===== src/rtl/fetch_pkg.sv =====
`default_nettype none
// ============================================================================
// Module      : fetch_pkg
// Description : Shared widths, constants and the prefetch entry type for the
//               instruction-fetch stage.
// Revision    : 1.0 - initial release
// ============================================================================
package fetch_pkg;

    localparam int ADDR_W = 32;
    localparam int INST_W = 32;

    localparam logic [ADDR_W-1:0] PC_STEP = 32'd4;
    localparam logic [INST_W-1:0] NOP     = 32'h0000_0013;

    // One prefetched instruction together with the address it came from.
    typedef struct packed {
        logic [ADDR_W-1:0] pc;
        logic [INST_W-1:0] word;
    } fetch_entry_t;

endpackage
`default_nettype wire


===== src/rtl/fetch_fifo.sv =====
`default_nettype none
// ============================================================================
// Module      : fetch_fifo
// Description : Small synchronous FIFO of fetch entries with push, pop and a
//               single-cycle flush. Flush overrides push and pop. Popping an
//               empty FIFO is ignored, and there is no push-to-head bypass.
// Revision    : 1.0 - initial release
// ============================================================================
module fetch_fifo
    import fetch_pkg::*;
#(
    parameter int DEPTH = 4
) (
    input  logic                   clk,
    input  logic                   reset,
    input  logic                   push,
    input  fetch_entry_t           push_data,
    input  logic                   pop,
    input  logic                   flush,
    output logic [$clog2(DEPTH):0] count,
    output fetch_entry_t           head
);

    localparam int PTR_W = $clog2(DEPTH);
    localparam int CNT_W = PTR_W + 1;

    fetch_entry_t     r_mem [DEPTH];
    logic [PTR_W-1:0] r_rd_ptr;
    logic [PTR_W-1:0] r_wr_ptr;
    logic [CNT_W-1:0] r_count;
    logic             w_push;
    logic             w_pop;

    assign w_push = push && !flush;
    assign w_pop  = pop && (r_count != '0) && !flush;
    assign count  = r_count;
    assign head   = r_mem[r_rd_ptr];

    // Pointer and occupancy tracking; flush empties the FIFO in one cycle.
    always_ff @(posedge clk or negedge reset) begin
        if (!reset) begin
            r_rd_ptr <= '0;
            r_wr_ptr <= '0;
            r_count  <= '0;
        end else if (flush) begin
            r_rd_ptr <= '0;
            r_wr_ptr <= '0;
            r_count  <= '0;
        end else begin
            if (w_push) begin
                r_wr_ptr <= r_wr_ptr + PTR_W'(1);
            end
            if (w_pop) begin
                r_rd_ptr <= r_rd_ptr + PTR_W'(1);
            end
            r_count <= r_count + CNT_W'(w_push) - CNT_W'(w_pop);
        end
    end

    // Storage array. Contents beyond the occupancy are never presented.
    always_ff @(posedge clk) begin
        if (w_push) begin
            r_mem[r_wr_ptr] <= push_data;
        end
    end

    // Upstream credit accounting must keep a push from landing on a full FIFO.
    a_no_overflow: assert property (@(posedge clk) disable iff (!reset)
        !(w_push && !w_pop && (r_count == CNT_W'(DEPTH))));

endmodule
`default_nettype wire


===== src/rtl/fetch_unit.sv =====
`default_nettype none
// ============================================================================
// Module      : fetch_unit
// Description : Instruction-fetch stage. Issues credit-limited pipelined
//               requests to a variable-latency instruction memory, buffers
//               responses in a prefetch FIFO and hands them to the datapath
//               with valid/ready. Redirects flush the FIFO and drop stale
//               in-flight responses.
//               Optional: define FETCH_PERF_EN to add saturating starvation
//               and dropped-response counters.
// Revision    : 1.0 - initial release
// ============================================================================
module fetch_unit
    import fetch_pkg::*;
#(
    parameter int          DEPTH    = 4,
    parameter logic [31:0] RESET_PC = 32'h0000_0000
) (
    input  logic        clk,
    input  logic        reset,
    output logic        imem_req_valid,
    input  logic        imem_req_ready,
    output logic [31:0] imem_req_addr,
    input  logic        imem_resp_valid,
    input  logic [31:0] imem_resp_data,
    output logic        inst_valid,
    input  logic        inst_ready,
    output logic [31:0] inst_word,
    output logic [31:0] inst_pc,
`ifdef FETCH_PERF_EN
    output logic [31:0] perf_starve_cnt,
    output logic [31:0] perf_drop_cnt,
`endif
    input  logic        redirect_valid,
    input  logic [31:0] redirect_pc
);

    localparam int             CNT_W        = $clog2(DEPTH) + 1;
    localparam logic [CNT_W:0] c_credit_lim = (CNT_W + 1)'(DEPTH);

    logic              r_run;
    logic [ADDR_W-1:0] r_fetch_pc;
    logic [ADDR_W-1:0] r_resp_pc;
    logic [CNT_W-1:0]  r_outstanding;
    logic [CNT_W-1:0]  r_drop_cnt;
    logic [CNT_W-1:0]  w_count;
    logic [CNT_W-1:0]  w_outstanding_nxt;
    logic [ADDR_W-1:0] w_redirect_target;
    logic              w_req_fire;
    logic              w_resp_drop;
    logic              w_push;
    logic              w_pop;
    logic              w_unused;
    fetch_entry_t      w_push_entry;
    fetch_entry_t      w_head;

    assign w_redirect_target = {redirect_pc[31:2], 2'b00};
    assign w_unused          = &{1'b0, redirect_pc[1:0]};

    // Buffered plus in-flight words may never exceed the FIFO size, so every
    // response that is not dropped is guaranteed a slot.
    assign imem_req_valid = r_run && !redirect_valid &&
                            (({1'b0, w_count} + {1'b0, r_outstanding}) < c_credit_lim);
    assign imem_req_addr  = r_fetch_pc;
    assign w_req_fire     = imem_req_valid && imem_req_ready;

    // Responses in the redirect cycle belong to the old stream.
    assign w_resp_drop  = imem_resp_valid && (redirect_valid || (r_drop_cnt != '0));
    assign w_push       = imem_resp_valid && !w_resp_drop;
    assign w_push_entry = '{pc: r_resp_pc, word: imem_resp_data};

    assign inst_valid = (w_count != '0);
    assign inst_word  = inst_valid ? w_head.word : '0;
    assign inst_pc    = inst_valid ? w_head.pc   : '0;
    assign w_pop      = inst_valid && inst_ready && !redirect_valid;

    assign w_outstanding_nxt = r_outstanding + CNT_W'(w_req_fire) - CNT_W'(imem_resp_valid);

    fetch_fifo #(
        .DEPTH (DEPTH)
    ) u_fifo (
        .clk       (clk),
        .reset     (reset),
        .push      (w_push),
        .push_data (w_push_entry),
        .pop       (w_pop),
        .flush     (redirect_valid),
        .count     (w_count),
        .head      (w_head)
    );

    // PC generation, outstanding-request credit and stale-response drop count.
    always_ff @(posedge clk or negedge reset) begin
        if (!reset) begin
            r_run         <= 1'b0;
            r_fetch_pc    <= RESET_PC;
            r_resp_pc     <= RESET_PC;
            r_outstanding <= '0;
            r_drop_cnt    <= '0;
        end else begin
            r_run         <= 1'b1;
            r_outstanding <= w_outstanding_nxt;
            if (redirect_valid) begin
                // Everything still in flight after this cycle is stale.
                r_fetch_pc <= w_redirect_target;
                r_resp_pc  <= w_redirect_target;
                r_drop_cnt <= w_outstanding_nxt;
            end else begin
                if (w_req_fire) begin
                    r_fetch_pc <= r_fetch_pc + PC_STEP;
                end
                if (w_push) begin
                    r_resp_pc <= r_resp_pc + PC_STEP;
                end
                if (w_resp_drop) begin
                    r_drop_cnt <= r_drop_cnt - CNT_W'(1);
                end
            end
        end
    end

`ifdef FETCH_PERF_EN
    logic [31:0] r_perf_starve;
    logic [31:0] r_perf_drop;

    assign perf_starve_cnt = r_perf_starve;
    assign perf_drop_cnt   = r_perf_drop;

    // Saturating counts of starved cycles and discarded responses.
    always_ff @(posedge clk or negedge reset) begin
        if (!reset) begin
            r_perf_starve <= '0;
            r_perf_drop   <= '0;
        end else begin
            if (!inst_valid && (r_perf_starve != '1)) begin
                r_perf_starve <= r_perf_starve + 32'd1;
            end
            if (w_resp_drop && (r_perf_drop != '1)) begin
                r_perf_drop <= r_perf_drop + 32'd1;
            end
        end
    end
`endif

endmodule
`default_nettype wire


===== config.mk =====
export PLATFORM = ihp-sg13g2
export DESIGN_NAME = fetch_unit
export DESIGN_NICKNAME = d
export VERILOG_FILES = /design/src/rtl/fetch_pkg.sv /design/src/rtl/fetch_fifo.sv /design/src/rtl/fetch_unit.sv
export SDC_FILE = /design/constraint.sdc
export NUM_CORES = 1
export LEC_CHECK = 0
export BUFFER_PORTS_ARGS = -buffer_cell sg13g2_buf_2
export CAP_MARGIN = 20
export CELL_PAD_IN_SITES_DETAIL_PLACEMENT = 1
export CELL_PAD_IN_SITES_GLOBAL_PLACEMENT = 1
export CORE_ASPECT_RATIO = 1.75
export CORE_MARGIN = 20
export CORE_UTILIZATION = 45
export CTS_BUF_LIST = sg13g2_buf_4 sg13g2_buf_8
export CTS_CLUSTER_DIAMETER = 50
export DETAILED_ROUTE_END_ITERATION = 10
export PLACE_DENSITY = 0.72
export SLEW_MARGIN = 5
export SYNTH_ARGS = -nofsm -noshare
export SYNTH_HDL_FRONTEND = slang
export SYNTH_SLANG_ARGS = --single-unit

===== constraint.sdc =====
create_clock -name clk -period 1.94 [get_ports clk]
set_clock_uncertainty 0.2 [all_clocks]
set_input_delay 0.194 -clock clk [delete_from_list [all_inputs] [get_ports clk]]
set_output_delay 0.194 -clock clk [all_outputs]
set_load 0.005 [all_outputs]

[Word-level counts from Yosys, hierarchy flattened]
Memory sizes are Yosys's and may differ from the RTL's.
Index checks and enable logic that the tools add are counted.
Word-level totals
  register bits after elaboration: 78
  word-level logic and storage cells: 55
  RAM bits: 256
  memories: 1
Cells by class
  order comparisons: 1
  $add $sub $neg: 10
  muxes and demuxes: 15
  reductions and logical operators: 20
Memories
  u_fifo.r_mem: words 4, width 64, rd ports 1, clocked after memory_dff 0, wr ports 1, line fetch_fifo.sv:27  | fetch_entry_t r_mem [DEPTH];
Operators with widths (number)
  32-bit 2-to-1 mux: 6
  32-bit by 3-bit adder with 32-bit output (second input constant): 2
  1-bit logical AND: 10
  2-bit nonzero test: 5
  3-bit 2-to-1 mux: 3
  2-bit 2-to-1 mux: 4
  3-bit by 1-bit adder with 3-bit output: 2
  3-bit nonzero test: 2
  3-bit by 1-bit subtractor with 3-bit output: 2
  2-bit by 1-bit adder with 2-bit output (second input constant): 2
  3-bit by 3-bit adder with 4-bit output: 1
  4-bit by 3-bit less-than comparator with 1-bit output (second input constant): 1
  3-bit by 1-bit subtractor with 3-bit output (second input constant): 1
  1-bit zero test: 2
  1-bit 2-to-1 mux: 2
  1-bit logical OR: 1

[Logic depth before layout (Yosys ltp)]
Gate-level depths: netlist (run 1).
  word-level depth: 9
  gate-level depth with buffers: 9

[Hierarchy]
From an unflattened synthesis (run 1), not the netlist that was laid out.
Unflattened totals
  cell total of the unflattened synthesis: 1194
  area total of the unflattened synthesis: 29754.0 um^2
By module, submodules not included
  fetch_fifo: instances 1, area each 21798.2 um^2, cells each 671
  fetch_unit: instances 1, area each 7955.8 um^2, cells each 523

[Worst setup path before layout (run 1)]
OpenSTA, ideal clock, no wires.
  path kind: register to register
  start: register r_fetch_pc[13] (netlist: imem_req_addr[13])
  end: register r_fetch_pc[27] (netlist: imem_req_addr[27])
  setup slack: 456 ps
  stages on the path, launching flop included: 9
  clock period less this slack: 1484 ps
  arrival time: 1165 ps
  path buffers: 3
  cells stage by stage: dfrbpq_1 > buf_8 > and4_1 > buf_8 > nand4_1 > or4_2 > buf_2 > or3_1 > nand3_1
Between the ends
  cells in the longest elaborated chain, start to end: 3
RTL lines
  from (decl): line fetch_unit.sv:42  | logic [ADDR_W-1:0] r_fetch_pc;
  from (signal assigned): line fetch_unit.sv:105  | r_fetch_pc <= w_redirect_target;
  from (signal assigned): line fetch_unit.sv:110  | r_fetch_pc <= r_fetch_pc + PC_STEP;
  32-bit by 3-bit adder with 32-bit output: line fetch_unit.sv:110
  32-bit 2-to-1 mux: line fetch_unit.sv:109  | if (w_req_fire) begin
  32-bit 2-to-1 mux: line fetch_unit.sv:103  | if (redirect_valid) begin
No other way between the ends. The select of a mux whose other input is x is not followed.
A chain may end at the register's enable or synchronous reset.

[Worst setup path after layout (run 1)]
  start: register u_fifo.r_rd_ptr[0]
  end: output inst_pc[22]
Between the ends
  cells in the longest elaborated chain, start to end: 2
RTL lines
  from (decl): line fetch_fifo.sv:28  | logic [PTR_W-1:0] r_rd_ptr;
  from (signal assigned): line fetch_fifo.sv:54  | r_rd_ptr <= r_rd_ptr + PTR_W'(1);
  memory read 4 x 64 bit
  32-bit 2-to-1 mux: line fetch_unit.sv:74  | assign inst_pc = inst_valid ? w_head.pc : '0;
  to (decl): line fetch_unit.sv:29  | output logic [31:0] inst_pc,
No other way between the ends.

==> metrics.md, run 1 <==
| Metric | Value |
|---|---|
| Outcome | `finished clean` |
| Crit path time final | `roughly 1800 ps` |
| N_taps | `0` |
| Final Cell Area | `0.0344 mm^2` |
| Worst Tran Pin Value | `323 ps` |
| Arrival time worst endpoint | `between 1000 and 1500 ps` |
| Die Y | `373 um` |
| Clock latency on the worst-skew pair | `300 ps` |
| H-Tree Depth | `3` |
| Overall power | `about 18 mW` |
| Slew Limit Fails | `0` |
| Drt wl/cell | `31.5 um` |
| RSZ-0062 raised after global routing | `no` |
| Relative slew slack | `0.871` |
| Gr ovfl total | `0` |
| First-pass GRT wire length | `between 80000 and 90000 um` |
| Initial antenna violation count | `0` |
| Max cap viols | `0` |
| Fillers | `around 3.7k` |
| Placed cells | `1655` |
| Total Routed Length | `56300 um` |
| Top Layer Used | `Metal5` |
| All-layer global routing usage | `0.0866` |
| Placer Congestion | `0.533` |
| Fin crit share | `0.932` |
| Vias in the first global route | `11.7k` |
| DR pass1 iterations | `4` |
| I/O Buffers | `161` |
| Placed cell areas | `0.0319 mm^2` |
| # diodes | `0` |
| Largest area contributor in the netlist | `dfrbpq_1` |
| HP Class | `input port to flop` |
| Final antenna-violating net count | `0` |
| Synth top area share | `0.553` |
| Fin nets | `1846` |
| Mean area per synthesized cell | `23.4 um^2` |
| Fin cells | `1787` |
| Worst-path clk slew | `30 ps` |
| Cell Pwr Density | `approximately 540 mW/mm^2` |
| CORE AREA | `0.0625 mm^2` |
| Required @ worst endpoint | `~1600 ps` |
| Vias | `between 10k and 15k` |
| Post-route DRC | `0` |
| Yosys reg bits | `322` |
| Final setup vio count | `0` |
| CTS sink cnt | `322` |
| DRT iter0 DRCs | `441` |
| Worst vdd ir | `0.0135 V` |
| TritonCTS Buffers | `51` |
| Max Clock Freq | `between 500 and 600 MHz` |
| CP max FO | `7` |
| Share of cells above drive strength 1 | `0.156` |
| Sequential area share after synthesis | `0.553` |
| Top-count cell post-synth | `dfrbpq_1` |
| Setup_tns | `0 ps` |
| Largest net degree at the start of global routing | `9` |
| Area contributors post-synth | `dfrbpq_1, mux2_1, mux4_1, and2_1, buf_1` |
| Hpwl dp | `43300 um` |
| Ys flop type | `dfrbpq_1` |
| Post-synthesis cell area | `0.0285 mm^2` |
| Root Buffer | `buf_8` |
| Critical path endpoint category | `primary output` |
| Die footprint | `0.0859 mm^2` |
| Syn-to-layout area delta | `20.6%` |
| Crit path launch type | `flop` |
| Crit path kind | `flop to primary output` |
| Vias per inst | `5.88` |
| Metal3 WL | `between 20000 and 25000 um` |
| Clock tree buffer depth | `3` |
| Leakage power | `roughly 1800 nW` |
| WHS | `67.2 ps` |
| Metal4 Routed Length | `roughly 810 um` |
| # rows | `just under 90` |
| Commonest cells post-synth | `dfrbpq_1, mux2_1, and2_1, buf_1, mux4_1` |
| # IOs | `168` |
| Final Hold Viols | `0` |
| CTS tree | `done` |
| Cells after synthesis | `about 1.2k` |
| Syn. warnings | `1` |
| Cell variety after synth | `37` |
| Die width | `around 230 um` |
| Initial Util | `0.456` |
| Max-fanout violation count | `0` |
| Routed length on Metal2 | `33100 um` |
-- cells in the final DEF (no fill, tap or decap), drive strengths merged, types with 8 or more instances in the layout --
cell type    Yosys  layout
a21o             9       9
a21oi           10      10
a221oi           8       8
and2            74      74
and4             8       8
buf            125     372
dfrbpq         322     322
dlygate4sd3      0      65
inv             21      27
mux2           259     259
mux4            62      62
nand2           57      57
nand3           35      35
nand3b           8       8
nand4           24      24
nor2            24      24
nor2b           15      15
nor3            14      14
nor4            22      22
o21ai           47      47
or3              9       9
tiehi            1     249
xnor2           29      29
xor2            15      15
-- report_power, final --
part           internal, mW  switching, mW
clock network          2.21           1.70
registers              10.7          0.544
logic                  2.02           1.23
total                  14.9           3.47
-- flip-flops by register name (all words and copies together) (netlist names) --
name	count
imem_req_addr	30
r_resp_pc	30
u_fifo.r_wr_ptr	2
u_fifo.r_mem	248
u_fifo.r_rd_ptr	2
r_run	1
u_fifo.count	3
r_drop_cnt	3
r_outstanding	3
-- critical path, cell delays in order, from the launching register on --
cell and delay [ps]:
dfrbpq_1 270, buf_8 140, buf_8 100, buf_4 150, mux4_1 280, and2_1 90
buf_2 70
-- per-stage QoR --
stage               utilization  setup slack (ps)
floorplan                     -               456
global placement          0.510               159
detailed placement        0.510               121
CTS                       0.550              19.1
global route              0.550              3.15
finish                    0.550               132
-- logic make-up (layout without fill, tap and decap cells) --
| group | count (synthesis) | after routing | share of synthesized area |
|---|---|---|---|
| DFF | 322 | 322 | 0.553 |
| buffers and inverters | 146 | 464 | 0.0477 |
| xor gates and xnor gates | 44 | 44 | 0.0224 |
| muxes | 321 | 321 | 0.247 |
| AOI/OAI and AO/OA | 79 | 79 | 0.0283 |
| other | 2 | 253 | 0.000509 |
| and+or+nand+nor | 304 | 304 | 0.101 |
-- layout make-up --
type / count / area [um^2] / share of cell area
clock buffer: 58 / 1370 / 0.0398
clock inverter: 6 / 41.7 / 0.00121
inverter: 21 / 114 / 0.00332
multi-input combinational: 748 / 11400 / 0.331
sequential: 322 / 15800 / 0.458
tie: 253 / 1840 / 0.0534
timing repair buffer: 379 / 3890 / 0.113
-- per-layer routing --
layer | up-vias | track usage
Metal2 | 4843 | 0.233
Metal5 | - | 0
Metal1 | 5548 | -
Metal3 | 111 | 0.123
Metal4 | 3 | 0.00151
-- what timing repair did --
item,4_1_cts,5_1_grt
setup endpoints to repair,10,19
setup buffers,0,3
hold endpoints to repair,195,0
pin swaps,0,2
gates resized for setup,1,2
hold buffers,65,0
-- path summary, 6_finish.rpt --
kind                                                      from                            end  slack [ps]  cells after the start
worst min register to register   u_fifo.r_mem[1][47]$_DFFE_PP_  u_fifo.r_mem[1][47]$_DFFE_PP_          90                      2
worst max register to register       u_fifo.count[2]$_DFF_PN0_  imem_req_addr[10]$_DFFE_PN0P_         200                      7
max in group asynchronous                                reset   imem_req_addr[8]$_DFFE_PN0P_         660                      4
min in group asynchronous                                reset  imem_req_addr[26]$_DFFE_PN0P_         290                      2
worst max-delay path            u_fifo.r_rd_ptr[0]$_DFFE_PN0P_                    inst_pc[22]         130                      6
worst min-delay path                            redirect_valid  imem_req_addr[16]$_DFFE_PN0P_          70                      3
Power figures use the tool's default switching activity.
==> run 2: changes to the inputs <==
Settings changed: SETUP_SLACK_MARGIN from default to 0.5.
==> metrics.md, run 2 (synthesized netlist as in run 1, its figures left out) <==
| Metric | Value |
|---|---|
| Overall power | `19.7 mW (was 18.4 mW)` |
| Hpwl dp | `43100 um (was 43300 um)` |
| Routed length on Metal2 | `37200 um (was 33100 um)` |
| Commonest non-fill, non-tap cell in the layout | `dfrbpq_1 (unchanged)` |
| Relative slew slack | `0.893 (was 0.871)` |
| RSZ-0062 raised after global routing | `yes (was no)` |
| Most frequent cells in the layout | `dfrbpq_1, mux2_1, tiehi, buf_2, buf_1 (unchanged)` |
| First-pass GRT wire length | `91500 um (was 86400 um)` |
| Post-route DRC | `0 (unchanged)` |
| Largest Register | `u_fifo.r_mem (unchanged)` |
| Hold Path Sink | `imem_req_addr[16]$_DFFE_PN0P_ (unchanged)` |
| R2r setup slk | `340 ps (was 200 ps)` |
| # diodes | `0 (unchanged)` |
| Crit path kind | `flop to primary output (unchanged)` |
| Worst vdd ir | `0.00878 V (was 0.0135 V)` |
| Max-fanout violation count | `0 (unchanged)` |
| Hold depth | `3 (unchanged)` |
| Critical path endpoint category | `primary output (unchanged)` |
| FF-to-FF path depth | `8 (was 7)` |
| Fin crit share | `0.826 (was 0.932)` |
| Cell Pwr Density | `507 mW/mm^2 (was 535 mW/mm^2)` |
| All-layer global routing usage | `0.0926 (was 0.0866)` |
| RR Startpoint | `imem_req_addr[4]$_DFFE_PN0P_ (was u_fifo.count[2]$_DFF_PN0_)` |
| Metal3 WL | `24800 um (was 22400 um)` |
| Register area | `0.0158 mm^2 (about the same)` |
| Initial antenna violation count | `0 (unchanged)` |
| Die Y | `373 um (unchanged)` |
| TritonCTS Buffers | `52 (was 51)` |
| Required @ worst endpoint | `1550 ps (about the same)` |
| Gr ovfl total | `0 (unchanged)` |
| Max FFs per register | `248 (unchanged)` |
| Crit path time final | `1600 ps (was 1810 ps)` |
| Syn-to-layout area delta | `36.5% (was 20.6%)` |
| Initial Util | `0.456 (unchanged)` |
| WHS | `66.9 ps (was 67.2 ps)` |
| CTS sink cnt | `322 (unchanged)` |
| Vias per inst | `5.91 (was 5.88)` |
| Slew Limit Fails | `0 (unchanged)` |
| N_taps | `0 (unchanged)` |
| Placer Congestion | `0.524 (was 0.533)` |
| Share of cells above drive strength 1 | `0.252 (was 0.156)` |
| Worst Hold Launch | `redirect_valid (unchanged)` |
| Crit path cell chain | `buf_16 > buf_16 > buf_16 > mux4_1 > and2_1 > buf_2 (was buf_8 > buf_8 > buf_4 > mux4_1 > and2_1 > buf_2)` |
| CORE AREA | `0.0625 mm^2 (unchanged)` |
| Setup_tns | `0 ps (unchanged)` |
| Total Routed Length | `63500 um (was 56300 um)` |
| Max cap viols | `0 (unchanged)` |
| H-Tree Depth | `3 (unchanged)` |
| Worst-path clk slew | `40 ps (was 30 ps)` |
| Vias | `11.5k (was 10.5k)` |
| Clock tree buffer depth | `3 (unchanged)` |
| Crit path top cell by count | `buf_16 (was buf_8)` |
| Final setup vio count | `0 (unchanged)` |
| # IOs | `168 (unchanged)` |
| Outcome | `finished clean (unchanged)` |
| HP Class | `input port to flop (unchanged)` |
| CP max FO | `8 (was 7)` |
| Crit path buf inv count | `4 (unchanged)` |
| Drt wl/cell | `32.5 um (was 31.5 um)` |
| Critical R2R Capture | `imem_req_addr[14]$_DFFE_PN0P_ (was imem_req_addr[10]$_DFFE_PN0P_)` |
| Clock latency on the worst-skew pair | `320 ps (was 300 ps)` |
| # rows | `87 (unchanged)` |
| Worst Tran Pin Value | `268 ps (was 323 ps)` |
| Final Hold Viols | `0 (unchanged)` |
| Arrival time worst endpoint | `1210 ps (was 1410 ps)` |
| Final antenna-violating net count | `0 (unchanged)` |
| Top Family by Delay on Critical Path | `buffers and inverters (unchanged)` |
| Area of the multi-input gates | `0.0117 mm^2 (was 0.0114 mm^2)` |
| Largest net degree at the start of global routing | `9 (unchanged)` |
| CTS tree | `done (unchanged)` |
| Vias in the first global route | `12.4k (was 11.7k)` |
| DRT iter0 DRCs | `561 (was 441)` |
| Leakage power | `1630 nW (was 1840 nW)` |
| Max Clock Freq | `624 MHz (was 553 MHz)` |
| I/O Buffers | `161 (unchanged)` |
| Die footprint | `0.0859 mm^2 (unchanged)` |
| DR pass1 iterations | `5 (was 4)` |
| Die width | `230 um (unchanged)` |
| Fin nets | `2009 (was 1846)` |
| Worst path max stage delay | `230 ps (was 280 ps)` |
| Metal4 Routed Length | `1460 um (was 812 um)` |
| Root Buffer | `buf_8 (unchanged)` |
| Slowest cell on the critical path | `dfrbpq_2 (was mux4_1)` |
| Fillers | `3525 (was 3714)` |
| Crit path launch type | `flop (unchanged)` |
## run 2: cell types whose count changed in the layout (fill, tap and decap cells not counted), moves of 5 or more
cell	change
and2_1	-11
and2_2	+11
buf_1	+47
buf_16	+53
buf_4	+11
buf_8	+50
dfrbpq_1	-35
dfrbpq_2	+35
nand2_1	-5
nand2_2	+5
nor3_1	-10
nor3_2	+10
nor4_1	-17
nor4_2	+17
## run 2: worst max path at each step
stage / from / to / depth (start not counted)
floorplan: imem_req_addr[13]$_DFFE_PN0P_ / imem_req_addr[27]$_DFFE_PN0P_ / 8
global placement: imem_resp_valid / u_fifo.r_mem[0][61]$_DFFE_PP_ / 7
detailed placement: imem_resp_valid / u_fifo.r_mem[0][61]$_DFFE_PP_ / 7
CTS: u_fifo.r_rd_ptr[0]$_DFFE_PN0P_ / inst_word[28] / 6
global route: u_fifo.r_rd_ptr[0]$_DFFE_PN0P_ / inst_word[28] / 6
finish: u_fifo.r_rd_ptr[0]$_DFFE_PN0P_ / inst_word[24] / 6
## run 2: through the flow
step	worst slack, ps	cell area, um^2	util	cells
2_1_floorplan	478	30400	-	1469
3_3_place_gp	227	32000	0.511	1654
3_5_place_dp	138	32000	0.511	1654
4_1_cts	314	36600	0.585	1882
5_1_grt	225	38900	0.623	1952
6_report	337	38900	0.623	1952
## run 2: worst reg2reg max path, delay by kind of cell, from the launching register on
| kind | cells | stage delay [ps] |
|---|---|---|
| buf+inv | 3 | 370 |
| flops | 1 | 190 |
| compound gates | 1 | 40 |
| simple gates | 4 | 660 |
## run 2: power breakdown
part / switching [mW] / internal, mW / total [mW]
clock network: 1.79 / 2.26 / 4.04
registers: 0.550 / 10.7 / 11.3
logic: 1.52 / 2.90 / 4.42
## run 2: layer usage
metal	vias to the layer above	global-route usage	share of wire
Metal1	5901	-	-
Metal2	5448	0.247	0.59
Metal3	189	0.134	0.39
Metal4	0	0.00125	0.023
Metal5	-	0	0
## run 2: layout make-up
type,count,area share
multi-input cells,748,0.301
clock buffers,59,0.0357
clock inverters,8,0.00144
repair buffers,541,0.205
inverters,21,0.00294
tie cells,253,0.0472
flip-flops and latches,322,0.407
## run 2: what timing repair did
item | in CTS | in global routing
gates resized for setup | 184 | 185
endpoints found under the setup margin | 356 | 326
hold buffers | 65 | 0
setup buffers | 96 | 70
pin swaps | 66 | 64
endpoints found under the hold margin | 194 | 0
==> run 3: changes to the inputs <==
Clock period 1.94 ns to 1.5 ns, I/O delays scaled along.
==> metrics.md, run 3 (synthesized netlist as in run 1, its figures left out) <==
| Metric | Value |
|---|---|
| Outcome | `complete, but fails checks (was finished clean)` |
| H-Tree Depth | `3 (unchanged)` |
| Final Cell Area | `0.0409 mm^2 (was 0.0389 mm^2)` |
| Cell Pwr Density | `636 mW/mm^2 (was 507 mW/mm^2)` |
| Failing checks | `setup timing` |
| Syn-to-layout area delta | `43.4% (was 36.5%)` |
| CP max FO | `8 (unchanged)` |
| CTS tree | `done (unchanged)` |
| Crit path launch type | `flop (unchanged)` |
| Initial Util | `0.456 (unchanged)` |
| CTS sink cnt | `322 (unchanged)` |
| Crit path kind | `flop to primary output (unchanged)` |
| Gr ovfl total | `0 (unchanged)` |
| Max cap viols | `0 (unchanged)` |
| Clock latency on the worst-skew pair | `310 ps (was 320 ps)` |
| Initial antenna violation count | `0 (unchanged)` |
| Worst-path clk slew | `40 ps (about the same)` |
| Final antenna-violating net count | `0 (unchanged)` |
| Vias per inst | `5.96 (was 5.91)` |
| Critical path endpoint category | `primary output (unchanged)` |
| Hpwl dp | `44600 um (was 43100 um)` |
| Most frequent cells in the layout | `dfrbpq_1, mux2_1, tiehi, buf_2, buf_1 (unchanged)` |
| Worst vdd ir | `0.0134 V (was 0.00878 V)` |
| Post-route DRC | `0 (unchanged)` |
| Clock tree buffer depth | `3 (unchanged)` |
| Register area | `0.0159 mm^2 (was 0.0158 mm^2)` |
| Slew Limit Fails | `0 (unchanged)` |
| Max-fanout violation count | `0 (unchanged)` |
| Max Clock Freq | `645 MHz` |
| Die Y | `373 um (unchanged)` |
| Placed cells | `1716 (was 1654)` |
| HP Class | `input port to async pin (was input port to flop)` |
| Max FFs per register | `248 (unchanged)` |
| Vias | `12.1k (was 11.5k)` |
| Placer Congestion | `0.526 (was 0.524)` |
| I/O Buffers | `161 (unchanged)` |
| TritonCTS Buffers | `53 (was 52)` |
| RR Startpoint | `u_fifo.count[1]$_DFF_PN0_ (was imem_req_addr[4]$_DFFE_PN0P_)` |
| All-layer global routing usage | `0.0971 (was 0.0926)` |
| # diodes | `0 (unchanged)` |
| Overall power | `26.0 mW (was 19.7 mW)` |
| Fillers | `3405 (was 3525)` |
| Worst Setup Slack, final | `-51.5 ps (was 337 ps)` |
| DR pass1 iterations | `4 (was 5)` |
| Relative slew slack | `0.895 (was 0.893)` |
| Die footprint | `0.0859 mm^2 (unchanged)` |
| # rows | `87 (unchanged)` |
| Largest Register | `u_fifo.r_mem (unchanged)` |
| DRT iter0 DRCs | `563 (was 561)` |
| Final Hold Viols | `0 (unchanged)` |
| Drt wl/cell | `33.8 um (was 32.5 um)` |
| Final setup vio count | `63 (was 0)` |
| Required @ worst endpoint | `1150 ps (was 1550 ps)` |
| Total Routed Length | `68500 um (was 63500 um)` |
| First-pass GRT wire length | `96000 um (was 91500 um)` |
| N_taps | `0 (unchanged)` |
| Arrival time worst endpoint | `1200 ps (was 1210 ps)` |
| Worst Tran Pin Value | `262 ps (was 268 ps)` |
| Crit path time final | `1550 ps` |
| CORE AREA | `0.0625 mm^2 (unchanged)` |
| Vias in the first global route | `12.6k (was 12.4k)` |
| Fin cells | `2027 (was 1952)` |
| Fin crit share | `1.03` |
| Largest net degree at the start of global routing | `9 (unchanged)` |
| # IOs | `168 (unchanged)` |
| Share of cells above drive strength 1 | `0.283 (was 0.252)` |
| Die width | `230 um (unchanged)` |
| Fin nets | `2083 (was 2009)` |
| Root Buffer | `buf_8 (unchanged)` |
| Core Util, Final | `0.655 (was 0.623)` |
| Area of the multi-input gates | `0.0118 mm^2 (was 0.0117 mm^2)` |
| RSZ-0062 raised after global routing | `yes (unchanged)` |
| Leakage power | `1550 nW (was 1630 nW)` |
| Crit path from | `u_fifo.r_rd_ptr[0]$_DFFE_PN0P_ (unchanged)` |
| Commonest non-fill, non-tap cell in the layout | `dfrbpq_1 (unchanged)` |
| Placed cell areas | `0.0334 mm^2 (was 0.0320 mm^2)` |
## run 3: changes by cell type in the layout (fill, tap and decap cells not counted), sizes merged
cell and change:
inv +1, buf +72, dlygate4sd2 +1, dlygate4sd3 +1
## run 3: what timing repair did
action	CTS	global route
setup buffers	105	70
endpoints found under the hold margin	198	0
pin swaps	54	81
gates resized for setup	266	120
hold buffers	67	0
endpoints found under the setup margin	408	415
## run 3: layout make-up
class,instances,share of cell area
inverter,21,0.00279
tie,253,0.0449
clock buffer,60,0.0346
timing repair buffer,614,0.240
sequential,322,0.387
clock inverter,9,0.00177
multi-input combinational,748,0.288
## run 3: power by group
group          switching [mW]  internal (mW)  total, mW
Combinational            2.20           3.95       6.15
Clock                    2.34           2.98       5.32
Sequential              0.668           13.9       14.5
## run 3: metal layers
metal | routed length (um) | global-route usage
Metal5 | 0 | 0
Metal3 | 25600 | 0.134
Metal2 | 40900 | 0.266
Metal4 | 2020 | 0.00221
## run 3: worst paths after layout
check	endpoint	slack, ps	cells past startpoint
max	inst_word[8]	-50	6
min	imem_req_addr[13]$_DFFE_PN0P_	30	2
max reg2reg	imem_req_addr[20]$_DFFE_PN0P_	-40	10
min reg2reg	u_fifo.r_mem[3][50]$_DFFE_PP_	90	2
max in group asynchronous	imem_req_addr[25]$_DFFE_PN0P_	540	3
min in group clk	u_fifo.count[1]$_DFF_PN0_	80	5
## run 3: through the flow
step                hold WS [ps]  TNS [ps]  setup slack [ps]
finish                      33.8     -1680             -51.5
global route                9.41     -9200              -139
CTS                        -8.62     -5220              -109
detailed placement          82.1     -1340             -83.8
global placement            71.1     -79.8             -54.6
floorplan                   47.0         0              38.4
## run 3: worst max-delay path: stages (launching register included)
cell      delay [ps]
dfrbpq_2         230
buf_16           110
buf_16            80
buf_1             90
mux4_1           230
and2_1            80
buf_2             70
